This design was run with modified .lib files in place of the original ASAP7 PDK's. Gate delays, capacitances and power were changed (see the excerpt below), so these are not the results of the original ASAP7. The PDK's .lef, .gds and wire RC files are unchanged.

## src/rtl/alu_sequencer.sv

```systemverilog
// Command-side controller for a 16-bit ripple ALU. It drives the ALU's operand
// and control inputs, waits one cycle for the ripple chain to settle, then
// captures the result and flags. SLL and SRL are done here, one bit per cycle.
module alu_sequencer #(
    parameter int unsigned W   = 16,
    parameter int unsigned SHW = 4
) (
    input  logic           clk,
    input  logic           rst_n,
    input  logic           cmd_valid,
    output logic           cmd_ready,
    input  logic [2:0]     cmd_func,
    input  logic [W-1:0]   cmd_a,
    input  logic [W-1:0]   cmd_b,
    input  logic [SHW-1:0] cmd_shamt,
    output logic [W-1:0]   alu_a,
    output logic [W-1:0]   alu_b,
    output logic           alu_ainvert,
    output logic           alu_bnegate,
    output logic           alu_cin,
    output logic [2:0]     alu_op,
    input  logic [W-1:0]   alu_result,
    input  logic           alu_cout,
    input  logic           alu_overflow,
    output logic           rsp_valid,
    input  logic           rsp_ready,
    output logic [W-1:0]   rsp_result,
    output logic           rsp_zero,
    output logic           rsp_cout,
    output logic           rsp_overflow
);

    localparam logic [2:0] F_AND = 3'd0;
    localparam logic [2:0] F_OR  = 3'd1;
    localparam logic [2:0] F_ADD = 3'd2;
    localparam logic [2:0] F_SUB = 3'd3;
    localparam logic [2:0] F_SLT = 3'd4;
    localparam logic [2:0] F_NOR = 3'd5;
    localparam logic [2:0] F_SLL = 3'd6;
    localparam logic [2:0] F_SRL = 3'd7;

    localparam logic [2:0] OP_AND = 3'b000;
    localparam logic [2:0] OP_OR  = 3'b001;
    localparam logic [2:0] OP_ADD = 3'b010;

    typedef enum logic [1:0] {S_IDLE, S_EXEC, S_SHIFT, S_DONE} state_t;

    state_t         r_state, w_state_nxt;
    logic [2:0]     r_func, w_func_nxt;
    logic [W-1:0]   r_shreg, w_shreg_nxt;
    logic [SHW-1:0] r_cnt, w_cnt_nxt;
    logic           r_cmd_ready, w_cmd_ready_nxt;
    logic [W-1:0]   r_alu_a, w_alu_a_nxt;
    logic [W-1:0]   r_alu_b, w_alu_b_nxt;
    logic           r_ainv, w_ainv_nxt;
    logic           r_bneg, w_bneg_nxt;
    logic           r_cin, w_cin_nxt;
    logic [2:0]     r_op, w_op_nxt;
    logic           r_rsp_valid, w_rsp_valid_nxt;
    logic [W-1:0]   r_rsp_result, w_rsp_result_nxt;
    logic           r_rsp_zero, w_rsp_zero_nxt;
    logic           r_rsp_cout, w_rsp_cout_nxt;
    logic           r_rsp_ovf, w_rsp_ovf_nxt;
    logic           w_accept;

    assign w_accept = cmd_valid & r_cmd_ready;

    // State register
    always_ff @(posedge clk or negedge rst_n) begin
        if (!rst_n) r_state <= S_IDLE;
        else        r_state <= w_state_nxt;
    end

    // Next-state logic
    always_comb begin
        w_state_nxt = r_state;
        case (r_state)
            S_IDLE:  if (w_accept) w_state_nxt = (cmd_func >= F_SLL) ? S_SHIFT : S_EXEC;
            S_EXEC:  w_state_nxt = S_DONE;
            S_SHIFT: if (r_cnt == '0) w_state_nxt = S_DONE;
            S_DONE:  if (rsp_ready) w_state_nxt = S_IDLE;
            default: w_state_nxt = S_IDLE;
        endcase
    end

    // Output/datapath next values: decode on accept, capture in EXEC, shift in SHIFT
    always_comb begin
        w_func_nxt       = r_func;
        w_shreg_nxt      = r_shreg;
        w_cnt_nxt        = r_cnt;
        w_alu_a_nxt      = r_alu_a;
        w_alu_b_nxt      = r_alu_b;
        w_ainv_nxt       = r_ainv;
        w_bneg_nxt       = r_bneg;
        w_cin_nxt        = r_cin;
        w_op_nxt         = r_op;
        w_rsp_result_nxt = r_rsp_result;
        w_rsp_zero_nxt   = r_rsp_zero;
        w_rsp_cout_nxt   = r_rsp_cout;
        w_rsp_ovf_nxt    = r_rsp_ovf;
        w_cmd_ready_nxt  = (w_state_nxt == S_IDLE);
        w_rsp_valid_nxt  = (w_state_nxt == S_DONE);
        case (r_state)
            S_IDLE: begin
                if (w_accept) begin
                    w_func_nxt  = cmd_func;
                    w_alu_a_nxt = cmd_a;
                    w_alu_b_nxt = cmd_b;
                    w_shreg_nxt = cmd_a;
                    w_cnt_nxt   = cmd_shamt;
                    w_ainv_nxt  = 1'b0;
                    w_bneg_nxt  = 1'b0;
                    w_cin_nxt   = 1'b0;
                    w_op_nxt    = OP_AND;
                    case (cmd_func)
                        F_OR:  w_op_nxt = OP_OR;
                        F_ADD: w_op_nxt = OP_ADD;
                        F_SUB, F_SLT: begin
                            w_bneg_nxt = 1'b1;
                            w_cin_nxt  = 1'b1;
                            w_op_nxt   = OP_ADD;
                        end
                        F_NOR: begin
                            w_ainv_nxt = 1'b1;
                            w_bneg_nxt = 1'b1;
                        end
                        default: w_op_nxt = OP_AND;
                    endcase
                end
            end
            S_EXEC: begin
                w_rsp_result_nxt = alu_result;
                w_rsp_cout_nxt   = 1'b0;
                w_rsp_ovf_nxt    = 1'b0;
                if (r_func == F_SLT) begin
                    // Sign of the true difference: MSB corrected by overflow
                    w_rsp_result_nxt = W'(alu_result[W-1] ^ alu_overflow);
                end else if ((r_func == F_ADD) || (r_func == F_SUB)) begin
                    w_rsp_cout_nxt = alu_cout;
                    w_rsp_ovf_nxt  = alu_overflow;
                end
                w_rsp_zero_nxt = (w_rsp_result_nxt == '0);
            end
            S_SHIFT: begin
                if (r_cnt == '0) begin
                    w_rsp_result_nxt = r_shreg;
                    w_rsp_zero_nxt   = (r_shreg == '0);
                    w_rsp_cout_nxt   = 1'b0;
                    w_rsp_ovf_nxt    = 1'b0;
                end else begin
                    w_shreg_nxt = (r_func == F_SRL) ? {1'b0, r_shreg[W-1:1]}
                                                    : {r_shreg[W-2:0], 1'b0};
                    w_cnt_nxt   = r_cnt - SHW'(1);
                end
            end
            default: ;
        endcase
    end

    // Registered outputs and datapath state
    always_ff @(posedge clk or negedge rst_n) begin
        if (!rst_n) begin
            r_func       <= '0;
            r_shreg      <= '0;
            r_cnt        <= '0;
            r_cmd_ready  <= 1'b0;
            r_alu_a      <= '0;
            r_alu_b      <= '0;
            r_ainv       <= 1'b0;
            r_bneg       <= 1'b0;
            r_cin        <= 1'b0;
            r_op         <= '0;
            r_rsp_valid  <= 1'b0;
            r_rsp_result <= '0;
            r_rsp_zero   <= 1'b0;
            r_rsp_cout   <= 1'b0;
            r_rsp_ovf    <= 1'b0;
        end else begin
            r_func       <= w_func_nxt;
            r_shreg      <= w_shreg_nxt;
            r_cnt        <= w_cnt_nxt;
            r_cmd_ready  <= w_cmd_ready_nxt;
            r_alu_a      <= w_alu_a_nxt;
            r_alu_b      <= w_alu_b_nxt;
            r_ainv       <= w_ainv_nxt;
            r_bneg       <= w_bneg_nxt;
            r_cin        <= w_cin_nxt;
            r_op         <= w_op_nxt;
            r_rsp_valid  <= w_rsp_valid_nxt;
            r_rsp_result <= w_rsp_result_nxt;
            r_rsp_zero   <= w_rsp_zero_nxt;
            r_rsp_cout   <= w_rsp_cout_nxt;
            r_rsp_ovf    <= w_rsp_ovf_nxt;
        end
    end

    assign cmd_ready    = r_cmd_ready;
    assign alu_a        = r_alu_a;
    assign alu_b        = r_alu_b;
    assign alu_ainvert  = r_ainv;
    assign alu_bnegate  = r_bneg;
    assign alu_cin      = r_cin;
    assign alu_op       = r_op;
    assign rsp_valid    = r_rsp_valid;
    assign rsp_result   = r_rsp_result;
    assign rsp_zero     = r_rsp_zero;
    assign rsp_cout     = r_rsp_cout;
    assign rsp_overflow = r_rsp_ovf;

endmodule

```

## config.mk

```make
export PLATFORM = asap7
export DESIGN_NAME = alu_sequencer
export DESIGN_NICKNAME = d
export VERILOG_FILES = /design/src/rtl/alu_sequencer.sv
export SDC_FILE = /design/constraint.sdc
export NUM_CORES = 1
export LEC_CHECK = 0
export BC_NLDM_LIB_FILES = /design/modified/asap7sc7p5t_AO_RVT_FF_nldm_211120.lib /design/modified/asap7sc7p5t_INVBUF_RVT_FF_nldm_220122.lib /design/modified/asap7sc7p5t_OA_RVT_FF_nldm_211120.lib /design/modified/asap7sc7p5t_SIMPLE_RVT_FF_nldm_211120.lib /design/modified/asap7sc7p5t_SEQ_RVT_FF_nldm_220123.lib
export BUFFER_PORTS_ARGS = -buffer_cell BUFx2_ASAP7_75t_R
export CORE_MARGIN = 1.2
export CORE_UTILIZATION = 40
export CORNER = BC
export DETAILED_ROUTE_END_ITERATION = 12
export GPL_TIMING_DRIVEN = 0
export PLACE_DENSITY_LB_ADDON = 0.08
export SLEW_MARGIN = 20
export SYNTH_ARGS = -nofsm -noshare
export SYNTH_HDL_FRONTEND = slang
export SYNTH_SLANG_ARGS = --single-unit
export TNS_END_PERCENT = 10
```

## constraint.sdc

```tcl
# times in ps, capacitances in fF
create_clock -name clk -period 370 [get_ports clk]
set_input_delay 0 -clock clk [delete_from_list [all_inputs] [get_ports clk]]
set_output_delay 0 -clock clk [all_outputs]
set_load 1 [all_outputs]
```

## asap7_excerpts/config.mk

```make
# Some lines of asap7/config.mk
# A value set with ?= is a default, which the design's own settings replace.
export DONT_USE_CELLS          = *x1p*_ASAP7* *xp*_ASAP7*
export DONT_USE_CELLS          += SDF* ICG*
export PLACE_DENSITY ?= 0.60
export MIN_ROUTING_LAYER       ?= M2
export MIN_CLK_ROUTING_LAYER   ?= M4
export MAX_ROUTING_LAYER       ?= M7
```

## asap7_excerpts/tech.lef

```lef
# Some lines of asap7/lef/asap7_tech_1x_201209.lef
LAYER M2
  TYPE ROUTING ;
  DIRECTION HORIZONTAL ;
  WIDTH 0.018 ;
  PITCH 0.045 0.036 ;
END M2
LAYER M3
  TYPE ROUTING ;
  DIRECTION VERTICAL ;
  PITCH 0.036 ;
  WIDTH 0.018 ;
END M3
LAYER M4
  TYPE ROUTING ;
  DIRECTION HORIZONTAL ;
  PITCH 0.048 ;
  WIDTH 0.024 ;
END M4
LAYER M5
  TYPE ROUTING ;
  DIRECTION VERTICAL ;
  PITCH 0.048 ;
  WIDTH 0.024 ;
END M5
LAYER M6
  TYPE ROUTING ;
  DIRECTION HORIZONTAL ;
  PITCH 0.064 ;
  WIDTH 0.032 ;
END M6
LAYER M7
  TYPE ROUTING ;
  DIRECTION VERTICAL ;
  PITCH 0.064 ;
  WIDTH 0.032 ;
  TYPE ROUTING ;
  DIRECTION VERTICAL ;
END M7
# Some lines of asap7/lef/asap7sc7p5t_28_R_1x_220121a.lef
SITE asap7sc7p5t
  CLASS CORE ;
  SIZE 0.054 BY 0.270 ;
END asap7sc7p5t
```

## asap7_excerpts/setRC.tcl

```tcl
# Some lines of asap7/setRC.tcl
# kohm/um and fF/um, for estimates until the routed wires are extracted.
set_layer_rc -layer M2 -resistance 4.62311E-02 -capacitance 1.84542E-01
set_layer_rc -layer M3 -resistance 3.63251E-02 -capacitance 1.53955E-01
set_layer_rc -layer M4 -resistance 2.03083E-02 -capacitance 1.89434E-01
set_layer_rc -layer M5 -resistance 1.93005E-02 -capacitance 1.71593E-01
set_layer_rc -layer M6 -resistance 1.18619E-02 -capacitance 1.76146E-01
set_layer_rc -layer M7 -resistance 1.25311E-02 -capacitance 1.47030E-01
set_wire_rc -signal -resistance 3.23151E-02 -capacitance 1.73323E-01
set_wire_rc -clock -resistance 5.13971E-02 -capacitance 1.44549E-01
```

## asap7_excerpts/modified/cells.lib

```liberty
/* modified .lib (not the original values) */
/* Excerpt of the modified library that the flow read. Cells: for some kinds of gate, the type with
   the most instances after synthesis. Some cells of the worst setup path after layout are included.
   Some of that path's arcs have their delay table, with only the index points near the path's slews
   and loads. Where several tables fit an arc's edges, the slowest sets its delay; tables that set
   no delay on this path are left out. Further tables are examples, with their first few index
   points only. Units and nominal conditions, the same in each file, are given once. Other cells,
   attributes and tables are omitted. */
/* /design/modified/asap7sc7p5t_AO_RVT_FF_nldm_211120.lib (modified) */
library (asap7sc7p5t_AO_RVT_FF_nldm_211120) {
  delay_model : table_lookup;
  capacitive_load_unit (1,ff);
  leakage_power_unit : "1pW";
  time_unit : "1ps";
  voltage_unit : "1V";
  input_threshold_pct_fall : 50;
  input_threshold_pct_rise : 50;
  nom_voltage : 0.77;
  output_threshold_pct_fall : 50;
  output_threshold_pct_rise : 50;
  slew_lower_threshold_pct_fall : 10;
  slew_lower_threshold_pct_rise : 10;
  slew_upper_threshold_pct_fall : 90;
  slew_upper_threshold_pct_rise : 90;
  lu_table_template (delay_template_7x7_x1) {
    variable_1 : input_net_transition;
    variable_2 : total_output_net_capacitance;
  }
  power_lut_template (power_template_7x7_x1) {
    variable_1 : input_transition_time;
    variable_2 : total_output_net_capacitance;
  }
  cell (AO21x1_ASAP7_75t_R) {
    area : 0.08748;
    leakage_power () {
      value : 38.5471;
    }
    pin (Y) {
      direction : output;
      function : "(A1 * A2) + (B)";
      internal_power () {
        related_pin : "B";
        when : "(!A1 * !A2)";
        rise_power (power_template_7x7_x1) {
          index_1 ("5, 10, 20");
          index_2 ("0.72, 1.44, 2.88");
          values ( \
            "0.139511, 0.146074, 0.151766", \
            "0.132812, 0.138212, 0.144104", \
            "0.12889, 0.133785, 0.140007" \
          );
        }
      }
    }
    pin (A1) {
      direction : input;
      capacitance : 0.477406;
    }
    pin (A2) {
      direction : input;
      capacitance : 0.488313;
    }
    pin (B) {
      direction : input;
      capacitance : 0.488537;
    }
  }
  cell (AOI22x1_ASAP7_75t_R) {
    area : 0.1458;
    pin (Y) {
      direction : output;
      function : "(!A1 * !B1) + (!A1 * !B2) + (!A2 * !B1) + (!A2 * !B2)";
      timing () {
        related_pin : "B2";
        timing_sense : negative_unate;
        timing_type : combinational;
        when : "(!A1 * !A2 * B1)";
        cell_fall (delay_template_7x7_x1) {
          index_1 ("10, 20");
          index_2 ("0.72, 1.44");
          values ( \
            "16.9436, 19.7904", \
            "21.3094, 24.8056" \
          );
        }
      }
    }
    pin (A1) {
      direction : input;
      capacitance : 0.923161;
    }
    pin (A2) {
      direction : input;
      capacitance : 1.02792;
    }
    pin (B1) {
      direction : input;
      capacitance : 0.849456;
    }
    pin (B2) {
      direction : input;
      capacitance : 0.961391;
    }
  }
}
/* /design/modified/asap7sc7p5t_INVBUF_RVT_FF_nldm_220122.lib (modified) */
library (asap7sc7p5t_INVBUF_RVT_FF_nldm_211120) {
  lu_table_template (delay_template_7x7_x1) {
    variable_1 : input_net_transition;
    variable_2 : total_output_net_capacitance;
  }
  power_lut_template (power_template_7x7_x1) {
    variable_1 : input_transition_time;
    variable_2 : total_output_net_capacitance;
  }
  cell (BUFx2_ASAP7_75t_R) {
    area : 0.0729;
    leakage_power () {
      value : 37.4008;
    }
    pin (Y) {
      direction : output;
      function : "A";
      timing () {
        related_pin : "A";
        timing_sense : positive_unate;
        timing_type : combinational;
        cell_rise (delay_template_7x7_x1) {
          index_1 ("20, 40, 80");
          index_2 ("5.76, 11.52, 23.04");
          values ( \
            "36.8846, 49.0639, 73.0245", \
            "42.8464, 55.1419, 79.1129", \
            "50.7176, 62.922, 87.0389" \
          );
        }
        cell_fall (delay_template_7x7_x1) {
          index_1 ("20, 40, 80");
          index_2 ("1.44, 2.88");
          values ( \
            "28.509, 31.9957", \
            "35.9736, 39.6634", \
            "46.3685, 50.3466" \
          );
        }
      }
    }
    pin (A) {
      direction : input;
      capacitance : 0.507797;
    }
  }
  cell (INVx1_ASAP7_75t_R) {
    area : 0.04374;
    leakage_power () {
      value : 22.179;
    }
    pin (Y) {
      direction : output;
      function : "!A";
      timing () {
        related_pin : "A";
        timing_sense : negative_unate;
        timing_type : combinational;
        cell_rise (delay_template_7x7_x1) {
          index_1 ("5, 10, 20");
          index_2 ("0.72, 1.44, 2.88");
          values ( \
            "8.59726, 11.8663, 18.2675", \
            "11.0438, 14.6499, 21.0223", \
            "14.5062, 19.2962, 26.8441" \
          );
        }
      }
      internal_power () {
        related_pin : "A";
        rise_power (power_template_7x7_x1) {
          index_1 ("5, 10");
          index_2 ("0.72, 1.44, 2.88");
          values ( \
            "0.213876, 0.220273, 0.225521", \
            "0.205926, 0.209776, 0.213672" \
          );
        }
      }
    }
    pin (A) {
      direction : input;
      capacitance : 0.45809;
    }
  }
}
/* /design/modified/asap7sc7p5t_OA_RVT_FF_nldm_211120.lib (modified) */
library (asap7sc7p5t_OA_RVT_FF_nldm_211120) {
  lu_table_template (delay_template_7x7_x1) {
    variable_1 : input_net_transition;
    variable_2 : total_output_net_capacitance;
  }
  cell (OA21x2_ASAP7_75t_R) {
    area : 0.10206;
    leakage_power () {
      value : 67.484;
    }
    pin (Y) {
      direction : output;
      function : "(A1 * B) + (A2 * B)";
      timing () {
        related_pin : "A1";
        timing_sense : positive_unate;
        timing_type : combinational;
        cell_rise (delay_template_7x7_x1) {
          index_1 ("5, 10");
          index_2 ("1.44, 2.88");
          values ( \
            "17.9893, 20.9", \
            "19.6702, 22.5816" \
          );
        }
      }
    }
    pin (A1) {
      direction : input;
      capacitance : 0.488502;
    }
    pin (A2) {
      direction : input;
      capacitance : 0.512307;
    }
    pin (B) {
      direction : input;
      capacitance : 0.502694;
    }
  }
}
/* /design/modified/asap7sc7p5t_SIMPLE_RVT_FF_nldm_211120.lib (modified) */
library (asap7sc7p5t_SIMPLE_RVT_FF_nldm_250407) {
  lu_table_template (delay_template_7x7) {
    variable_1 : input_net_transition;
    variable_2 : total_output_net_capacitance;
  }
  cell (AND2x2_ASAP7_75t_R) {
    area : 0.08748;
    cell_leakage_power : 47.5225;
    leakage_power () {
      value : 47.5225;
    }
    pin (Y) {
      direction : output;
      function : "(A * B)";
      timing () {
        related_pin : "A";
        timing_sense : positive_unate;
        timing_type : combinational;
        cell_rise (delay_template_7x7) {
          index_1 ("10, 20, 40");
          index_2 ("1.44, 2.88, 5.76");
          values ( \
            "24.083, 27.945, 34.6046", \
            "26.7723, 30.6548, 37.3341", \
            "30.6401, 34.5993, 41.3972" \
          );
        }
      }
    }
    pin (A) {
      direction : input;
      capacitance : 0.412835;
    }
    pin (B) {
      direction : input;
      capacitance : 0.421218;
    }
  }
  cell (AND4x1_ASAP7_75t_R) {
    area : 0.10206;
    pin (Y) {
      direction : output;
      function : "(A * B * C * D)";
      timing () {
        related_pin : "B";
        timing_sense : positive_unate;
        timing_type : combinational;
        cell_rise (delay_template_7x7) {
          index_1 ("20, 40, 80, 160");
          index_2 ("2.88, 5.76, 11.52");
          values ( \
            "47.6304, 60.5519, 84.4924", \
            "52.6954, 65.873, 89.9013", \
            "60.015, 73.201, 97.5425", \
            "70.9763, 84.3041, 108.587" \
          );
        }
      }
    }
    pin (A) {
      direction : input;
      capacitance : 0.480041;
    }
    pin (B) {
      direction : input;
      capacitance : 0.448117;
    }
    pin (C) {
      direction : input;
      capacitance : 0.446841;
    }
    pin (D) {
      direction : input;
      capacitance : 0.459941;
    }
  }
  cell (NAND2x1_ASAP7_75t_R) {
    area : 0.08748;
    cell_leakage_power : 53.3066;
    leakage_power () {
      value : 53.3066;
    }
    pin (Y) {
      direction : output;
      function : "(!A) + (!B)";
      timing () {
        related_pin : "A";
        timing_sense : negative_unate;
        timing_type : combinational;
        cell_rise (delay_template_7x7) {
          index_1 ("5, 10, 20");
          index_2 ("0.72, 1.44, 2.88");
          values ( \
            "11.1671, 14.0504, 19.655", \
            "13.5273, 16.4278, 22.0706", \
            "17.7038, 21.1549, 27.0202" \
          );
        }
      }
    }
    pin (A) {
      direction : input;
      capacitance : 0.809235;
    }
    pin (B) {
      direction : input;
      capacitance : 0.810412;
    }
  }
  cell (NOR3x1_ASAP7_75t_R) {
    area : 0.16038;
    cell_leakage_power : 28.1223;
    leakage_power () {
      value : 28.1223;
    }
    pin (Y) {
      direction : output;
      function : "(!A * !B * !C)";
      timing () {
        related_pin : "A";
        timing_sense : negative_unate;
        timing_type : combinational;
        cell_rise (delay_template_7x7) {
          index_1 ("5, 10");
          index_2 ("0.72, 1.44, 2.88");
          values ( \
            "10.2166, 13.36, 19.403", \
            "12.2916, 15.4771, 21.537" \
          );
        }
      }
    }
    pin (A) {
      direction : input;
      capacitance : 1.32041;
    }
    pin (B) {
      direction : input;
      capacitance : 1.28477;
    }
    pin (C) {
      direction : input;
      capacitance : 1.24862;
    }
  }
  cell (OR4x1_ASAP7_75t_R) {
    area : 0.10206;
    cell_leakage_power : 36.1938;
    leakage_power () {
      value : 36.1938;
    }
    pin (Y) {
      direction : output;
      function : "(A) + (B) + (C) + (D)";
      timing () {
        related_pin : "A";
        timing_sense : positive_unate;
        timing_type : combinational;
        cell_rise (delay_template_7x7) {
          index_1 ("5, 10, 20");
          index_2 ("0.72, 1.44, 2.88");
          values ( \
            "19.4334, 23.4458, 30.9709", \
            "22.2101, 26.2273, 33.7744", \
            "26.0376, 30.135, 37.7464" \
          );
        }
      }
    }
    pin (A) {
      direction : input;
      capacitance : 0.558391;
    }
    pin (B) {
      direction : input;
      capacitance : 0.521598;
    }
    pin (C) {
      direction : input;
      capacitance : 0.520484;
    }
    pin (D) {
      direction : input;
      capacitance : 0.535877;
    }
  }
  cell (TIEHIx1_ASAP7_75t_R) {
    area : 0.04374;
    cell_leakage_power : 0.657283;
    leakage_power () {
      value : 0.657283;
    }
    pin (H) {
      direction : output;
      function : "1";
    }
  }
  cell (XOR2x2_ASAP7_75t_R) {
    area : 0.16038;
    cell_leakage_power : 97.7864;
    leakage_power () {
      value : 97.7864;
    }
    pin (Y) {
      direction : output;
      function : "(A * !B) + (!A * B)";
      timing () {
        related_pin : "A";
        timing_sense : non_unate;
        timing_type : combinational;
        cell_rise (delay_template_7x7) {
          index_1 ("5, 10, 20");
          index_2 ("1.44, 2.88");
          values ( \
            "37.084, 41.2344", \
            "39.4396, 43.5966", \
            "43.5364, 47.6969" \
          );
        }
      }
    }
    pin (A) {
      direction : input;
      capacitance : 0.866369;
    }
    pin (B) {
      direction : input;
      capacitance : 0.941114;
    }
  }
}
/* /design/modified/asap7sc7p5t_SEQ_RVT_FF_nldm_220123.lib (modified) */
library (asap7sc7p5t_SEQ_RVT_FF_nldm_220123) {
  lu_table_template (delay_template_7x7) {
    variable_1 : input_net_transition;
    variable_2 : total_output_net_capacitance;
  }
  power_lut_template (passive_power_template_7x1) {
    variable_1 : input_transition_time;
  }
  cell (DFFASRHQNx1_ASAP7_75t_R) {
    area : 0.37908;
    leakage_power () {
      value : 127.75;
    }
    pin (QN) {
      direction : output;
      function : "IQN";
      timing () {
        related_pin : "CLK";
        timing_sense : non_unate;
        timing_type : rising_edge;
        cell_rise (delay_template_7x7) {
          index_1 ("20, 40");
          index_2 ("2.88, 5.76");
          values ( \
            "57.1114, 68.0487", \
            "61.5504, 72.4869" \
          );
        }
      }
    }
    pin (CLK) {
      direction : input;
      capacitance : 0.39749;
      internal_power () {
        when : "(!D * !RESETN * !SETN * !QN)";
        rise_power (passive_power_template_7x1) {
          index_1 ("5, 10, 20");
          values ( \
            "0.58872, 0.580202, 0.571951" \
          );
        }
      }
    }
    pin (D) {
      direction : input;
      capacitance : 0.492509;
    }
    pin (RESETN) {
      direction : input;
      capacitance : 0.634298;
    }
    pin (SETN) {
      direction : input;
      capacitance : 0.919923;
    }
    ff (IQN,IQNN) {
      clear : "!SETN";
      clocked_on : "CLK";
      next_state : "!D";
      preset : "!RESETN";
    }
  }
}
```

The following results are with the modified .lib, not the original.
## Word-level counts from Yosys, hierarchy flattened

Cells that the tools add are included.
Widths: inputs -> output; s select.

- Flip-flop bits (word level): 84
- Bits of input ports: 61
- Logic and storage cells: 79

- Add/subtract/negate cells: 1
- $lt $le $gt $ge: 1
- Equal/unequal tests: 16
- Multiplexer cells: 29
- Bitwise logic cells: 2
- Reductions and logical operators: 14

Operators by type and width:

| operator | count |
|---|---|
| $mux 16 | 6 |
| $pmux 16 s2 | 2 |
| $logic_not 16->1 | 2 |
| $eq 3x2->1 const B | 4 |
| $eq 3x3->1 const B | 4 |
| $mux 1 | 9 |
| $mux 2 | 4 |
| $mux 4 | 2 |
| $pmux 2 s4 | 1 |
| $pmux 4 s2 | 1 |
| $eq 2x2->1 const B | 3 |
| $ne 2x2->1 const B | 3 |
| $pmux 1 s2 | 3 |
| $reduce_or 3->1 | 2 |
| $logic_not 2->1 | 2 |
| $logic_not 4->1 | 1 |
| $pmux 2 s2 | 1 |
| $reduce_and 2->1 | 2 |
| $reduce_bool 2->1 | 2 |
| $sub 4x1->4 const B | 1 |
| $eq 3x1->1 const B | 1 |
| $ge 3x3->1 const B | 1 |
| $reduce_and 3->1 | 1 |
| $eq 2x1->1 const B | 1 |
| other kinds (4) | 4 |

## Logic depth before layout (Yosys ltp)

- Word-level depth: 5
- Depth in mapped cells: 7
- Gate-level depth less buffers: 4

## Worst setup path before layout

Ideal clock, no wire load.

- Path kind: reg2reg
- From: reg r_state[1]
- To: reg r_cnt[0]
- Setup time: 16.6 ps
- Arrival time: 240.8 ps
- Slack: 112.6 ps
- Stages on the path, launching flop included: 7
- Clock period less this slack: 257.4 ps
- Path through: DFFASRHQNx1 > BUFx6f > NAND2x2 > OR3x2 > BUFx2 > AOI22x1 > OA21x2

- Word-level cells in the longest chain between the ends: 3
- Elaborated cells on any way between the ends: 7
- Those cells by class: 3 x eq/ne; 1 x mux; 3 x reduce/logical

RTL lines:

| item | line | text |
|---|---|---|
| start, declared | 48 | `state_t r_state, w_state_nxt;` |
| start signal, assigned | 71 | `else r_state <= w_state_nxt;` |
| $eq 2x2->1 / $logic_not 2->1 (equally long branches) | 103 | `case (r_state)` |
| $ne 2x2->1 (no line) / $reduce_bool 2->1 (equally long branches) | - |  |
| $reduce_and 3->1 (no line) | - |  |
| end signal, assigned | 181 | `r_cnt <= w_cnt_nxt;` |
| end, declared | 51 | `logic [SHW-1:0] r_cnt, w_cnt_nxt;` |

Several ways; a longest one is shown, not always the timed one.
A chain may end at the register's enable or synchronous reset.

## Final worst setup path

- From: reg r_state[0]
- To: reg r_bneg, in the netlist alu_bnegate

- Word-level cells in the longest chain between the ends: 2

RTL lines:

| item | line | text |
|---|---|---|
| $logic_not 2->1 | 103 |  |
| $reduce_and 2->1 (no line) | - |  |
| end signal, assigned | 186 | `r_bneg <= w_bneg_nxt;` |
| end, declared | 56 | `logic r_bneg, w_bneg_nxt;` |

No other way between the ends.

## The excerpt's cells in the synthesized netlist

Cells by type:

| library cell | count | total area (um2) |
|---|---|---|
| INVx1 | 90 | 3.937 |
| DFFASRHQNx1 | 83 | 31.464 |
| AO21x1 | 39 | 3.412 |
| AND2x2 | 37 | 3.237 |
| OA21x2 | 32 | 3.266 |
| BUFx2 | 29 | 2.114 |
| OR4x1 | 21 | 2.143 |
| AND4x1 | 10 | 1.021 |
| AOI22x1 | 4 | 0.583 |
| NAND2x1 | 4 | 0.350 |
| NOR3x1 | 1 | 0.160 |
| XOR2x2 | 1 | 0.160 |
| TIEHIx1 | 1 | 0.044 |
| types not in the excerpt (24) | 128 | 16.067 |
| total | 480 | 67.957 |

## Worst setup path after layout, arc by arc

Extracted parasitics: loads include the wires, and delays are computed at the effective capacitance, not at the whole load.

- Path kind: reg2reg
- Launch clock arrival: 75.2 ps

Arcs:

| library cell | arc | edges | input wire delay (ps) | input slew (ps) | load capacitance (fF) | cell delay (ps) |
|---|---|---|---|---|---|---|
| DFFASRHQNx1 | CLK->QN | rise->rise | 0.0 | 24.2 | 3.87 | 61.6 |
| BUFx2 | A->Y | rise->rise | 0.4 | 38.5 | 7.20 | 45.2 |
| AND4x1 | B->Y | rise->rise | 0.4 | 40.0 | 4.72 | 61.0 |
| BUFx2 | A->Y | rise->rise | 0.4 | 54.4 | 6.75 | 47.5 |
| AND2x2 | A->Y | rise->rise | 0.8 | 38.4 | 2.05 | 31.9 |
| AOI22x1 | B2->Y | rise->fall | 0.1 | 16.6 | 0.54 | 19.0 |
| BUFx2 | A->Y | fall->fall | 0.0 | 31.0 | 0.75 | 30.9 |

- Arrival time: 374.4 ps
- Data required time: 442.8 ps
- Slack: 68.4 ps

The following results are with the modified .lib, not the original.
==> metrics <==
DRC viols=0; Setup crit start=r_state[0]; CTS H-tree lvls=3; reg2reg setup slack=68 ps; gr usage total=0.0909; vias in the first global route=5740; syn avg cell area=0.142 um^2; drt pass-1 iters=4; ys flop type=DFFASRHQNx1; FF+latch count, synth=83; dpl cell area=83.5 um^2; IO Pins=120; CP Depth=6; CP top delay family=buffers and inverters; Slew @ Worst Pin=70.1 ps; core area=164 um^2; Worst-path clk slew=25 ps; share of cells above drive strength 1=0.489; fmax=3.32 GHz; Die Span X=15.4 um; Die Area=238 um^2; pwr dens=28000 mW/mm^2; hold_ws=2.95 ps; Seq/Total Area, Yosys=0.463; Starting Density=0.413; CTS root buf=BUFx4; Worst setup SP type=flop; CP Capture Type=flop; Clock Tree Buf Depth=2; Peak VDD IR=5550 uV; cts repair resizes=0; synth unique cells=37; hold depth=6; Tightest Hold Check Type=in -> reg; Synth top area share=0.463; Routed WL per cell=1.93 um; CP arrival=374 ps; Leak Pwr=25.0 nW; DR vias=5885; total gr overflow=0; fin nets=884; post-CTS setup buffer count=0; RR Startpoint=r_state[0]; most frequent CP cell=BUFx2; FP Rows=47; crit path cell chain=BUFx2, AND4x1, BUFx2, AND2x2, AOI22x1, BUFx2; worst skew pair latency=76 ps; R2R Path End=alu_bnegate; Die Ht=15.4 um; outcome=finished, final reports clean; first-pass GRT wire length=2840 um; CTS tree=built; routability congestion estimate=0.577; max incr delay on CP=62 ps; Final Skew=4.26 ps; Synth area leaders=DFFASRHQNx1 46%, INVx1 5.8%, AO21x1 5.0%, OAI21x1 5.0%, OA21x2 4.8%; most frequent cells after synthesis=90 x INVx1, 83 x DFFASRHQNx1, 39 x AO21x1; CTS buffer count=9; drt total wl=1780 um; final setup fails=0; top-count cell post-synth=INVx1; DR WL M4=144 um; FFs w/ async S/R, synth=1.00; Synth Warn #=1; vias per cell=6.38; CTS Sinks=83; M2 WL=687 um; final worst path period share=0.815; Slew Limit Fails=0; critical-path cell with the highest stage delay=DFFASRHQNx1; Final Util=0.579; ant diodes=0; WP buf/inv=3; total power=2.67 mW; largest net degree at the start of global routing=39; Critical Path Fanout Max=10; Final Critical Period=302 ps; post-synthesis instance total=480; TNS Setup=0 ps; Rel. slew slack=0.781; 1st-iter DRT viols=151; Cell Area, Synth=68.0 um^2; unrepaired setup endpoints after global routing=no; post-synth top area cell=DFFASRHQNx1; worst path required time=443 ps; Area Growth Syn to Fin=40.0%; DP HPWL=1300 um; CP endpoint=alu_bnegate; worst r2r path cells=6; WS Path Type=reg -> reg; Fin. Hold Viols=0; post-route ant nets=0; M3 wire len=855 um; maxcap violations=0; Post-Layout Inst Area=95.1 um^2; port buffer count=118
## state kept, by name, indices dropped and copies added, names as in the netlist, 2 cells and up
name        flops
r_func          3
rsp_result     16
r_shreg        16
alu_a          16
r_state         2
alu_b          16
r_cnt           4
alu_op          2
## final cells by class
cell class	count	area [um^2]
inverter	92	4.05
tie	84	3.67
multi-input combinational	263	28.9
sequential	83	31.5
buffer	40	3.43
clock inverter	3	0.452
clock buffer	13	1.68
fill	914	69.3
tap	94	2.74
timing repair buffer	250	18.7
## how the worst min path moves through the flow
stage / startpoint / end / slack, ps
3_5_place_dp: rst_n / rsp_result[7] / 7
4_1_cts: cmd_a[1] / r_shreg[1] / 0.2
3_3_place_gp: alu_cout / rsp_cout / 32
6_report: alu_result[7] / rsp_result[7] / 3
2_1_floorplan: rst_n / alu_a[0] / -19
5_1_grt: alu_result[11] / rsp_result[11] / 0.4
## per-stage QoR
step / cells / worst slack (ps)
after floorplan: 562 / 113
after global placement: 774 / 87.7
after detailed placement: 776 / 86.2
after CTS: 920 / 69.3
after global routing: 922 / 57.1
final: 922 / 68.4
## worst reg2reg max path, stage delays in order, from the launching register on
cell and delay (ps):
DFFASRHQNx1 62, BUFx2 46, AND4x1 61, BUFx2 48, AND2x2 33, AOI22x1 19, BUFx2 31
## metal layers
metal | vias up | share of wire | global-route usage
M7 | - | 0 | 0
M6 | 0 | 0 | 0
M5 | 0 | 0.050 | 0.0368
M4 | 88 | 0.081 | 0.0234
M3 | 362 | 0.48 | 0.181
M2 | 3177 | 0.39 | 0.203
M1 | 2258 | - | -
## layout by cell type (no fill, tap or decap), types with 2 or more instances in the layout
| master | count |
|---|---|
| DFFASRHQNx1 | 83 |
| OA211x2 | 2 |
| OA31x2 | 2 |
| OR4x1 | 21 |
| OA22x2 | 2 |
| INVx2 | 2 |
| OR3x2 | 2 |
| BUFx8 | 3 |
| NAND2x1 | 4 |
| OA222x2 | 13 |
| BUFx6f | 6 |
| AO21x1 | 39 |
| OAI21x1 | 29 |
| NAND2x2 | 2 |
| AO32x1 | 4 |
| AOI22x1 | 4 |
| TIEHIx1 | 83 |
| AND2x2 | 37 |
| BUFx2 | 276 |
| OR3x1 | 10 |
| INVx1 | 91 |
| AND3x1 | 5 |
| OA21x2 | 32 |
| AO221x1 | 17 |
| BUFx4 | 9 |
| BUFx3 | 6 |
| BUFx16f | 2 |
| AO22x1 | 3 |
| AND4x1 | 10 |
| AOI21x1 | 16 |
## kinds of logic after synthesis
family / Yosys count / share of synthesized area
and+or+nand+nor: 97 / 0.137
xor gates and xnor gates: 1 / 0.00236
buffers and inverters: 132 / 0.110
AOI/OAI and AO/OA: 165 / 0.286
DFF: 83 / 0.463
other: 2 / 0.00129
## timing repair
action	4_1_cts	5_1_grt
endpoints found under the hold margin	166	2
endpoints found under the setup margin	0	0
hold buffers	128	2
## power by group
group	total, mW	leakage (nW)	internal [mW]	switching, mW
Sequential	1.15	6.49	1.05	0.103
Clock	0.282	0.708	0.182	0.0995
Combinational	1.23	17.8	0.757	0.476
Total	2.67	25.0	1.99	0.679
Power figures use the tool's default switching activity.
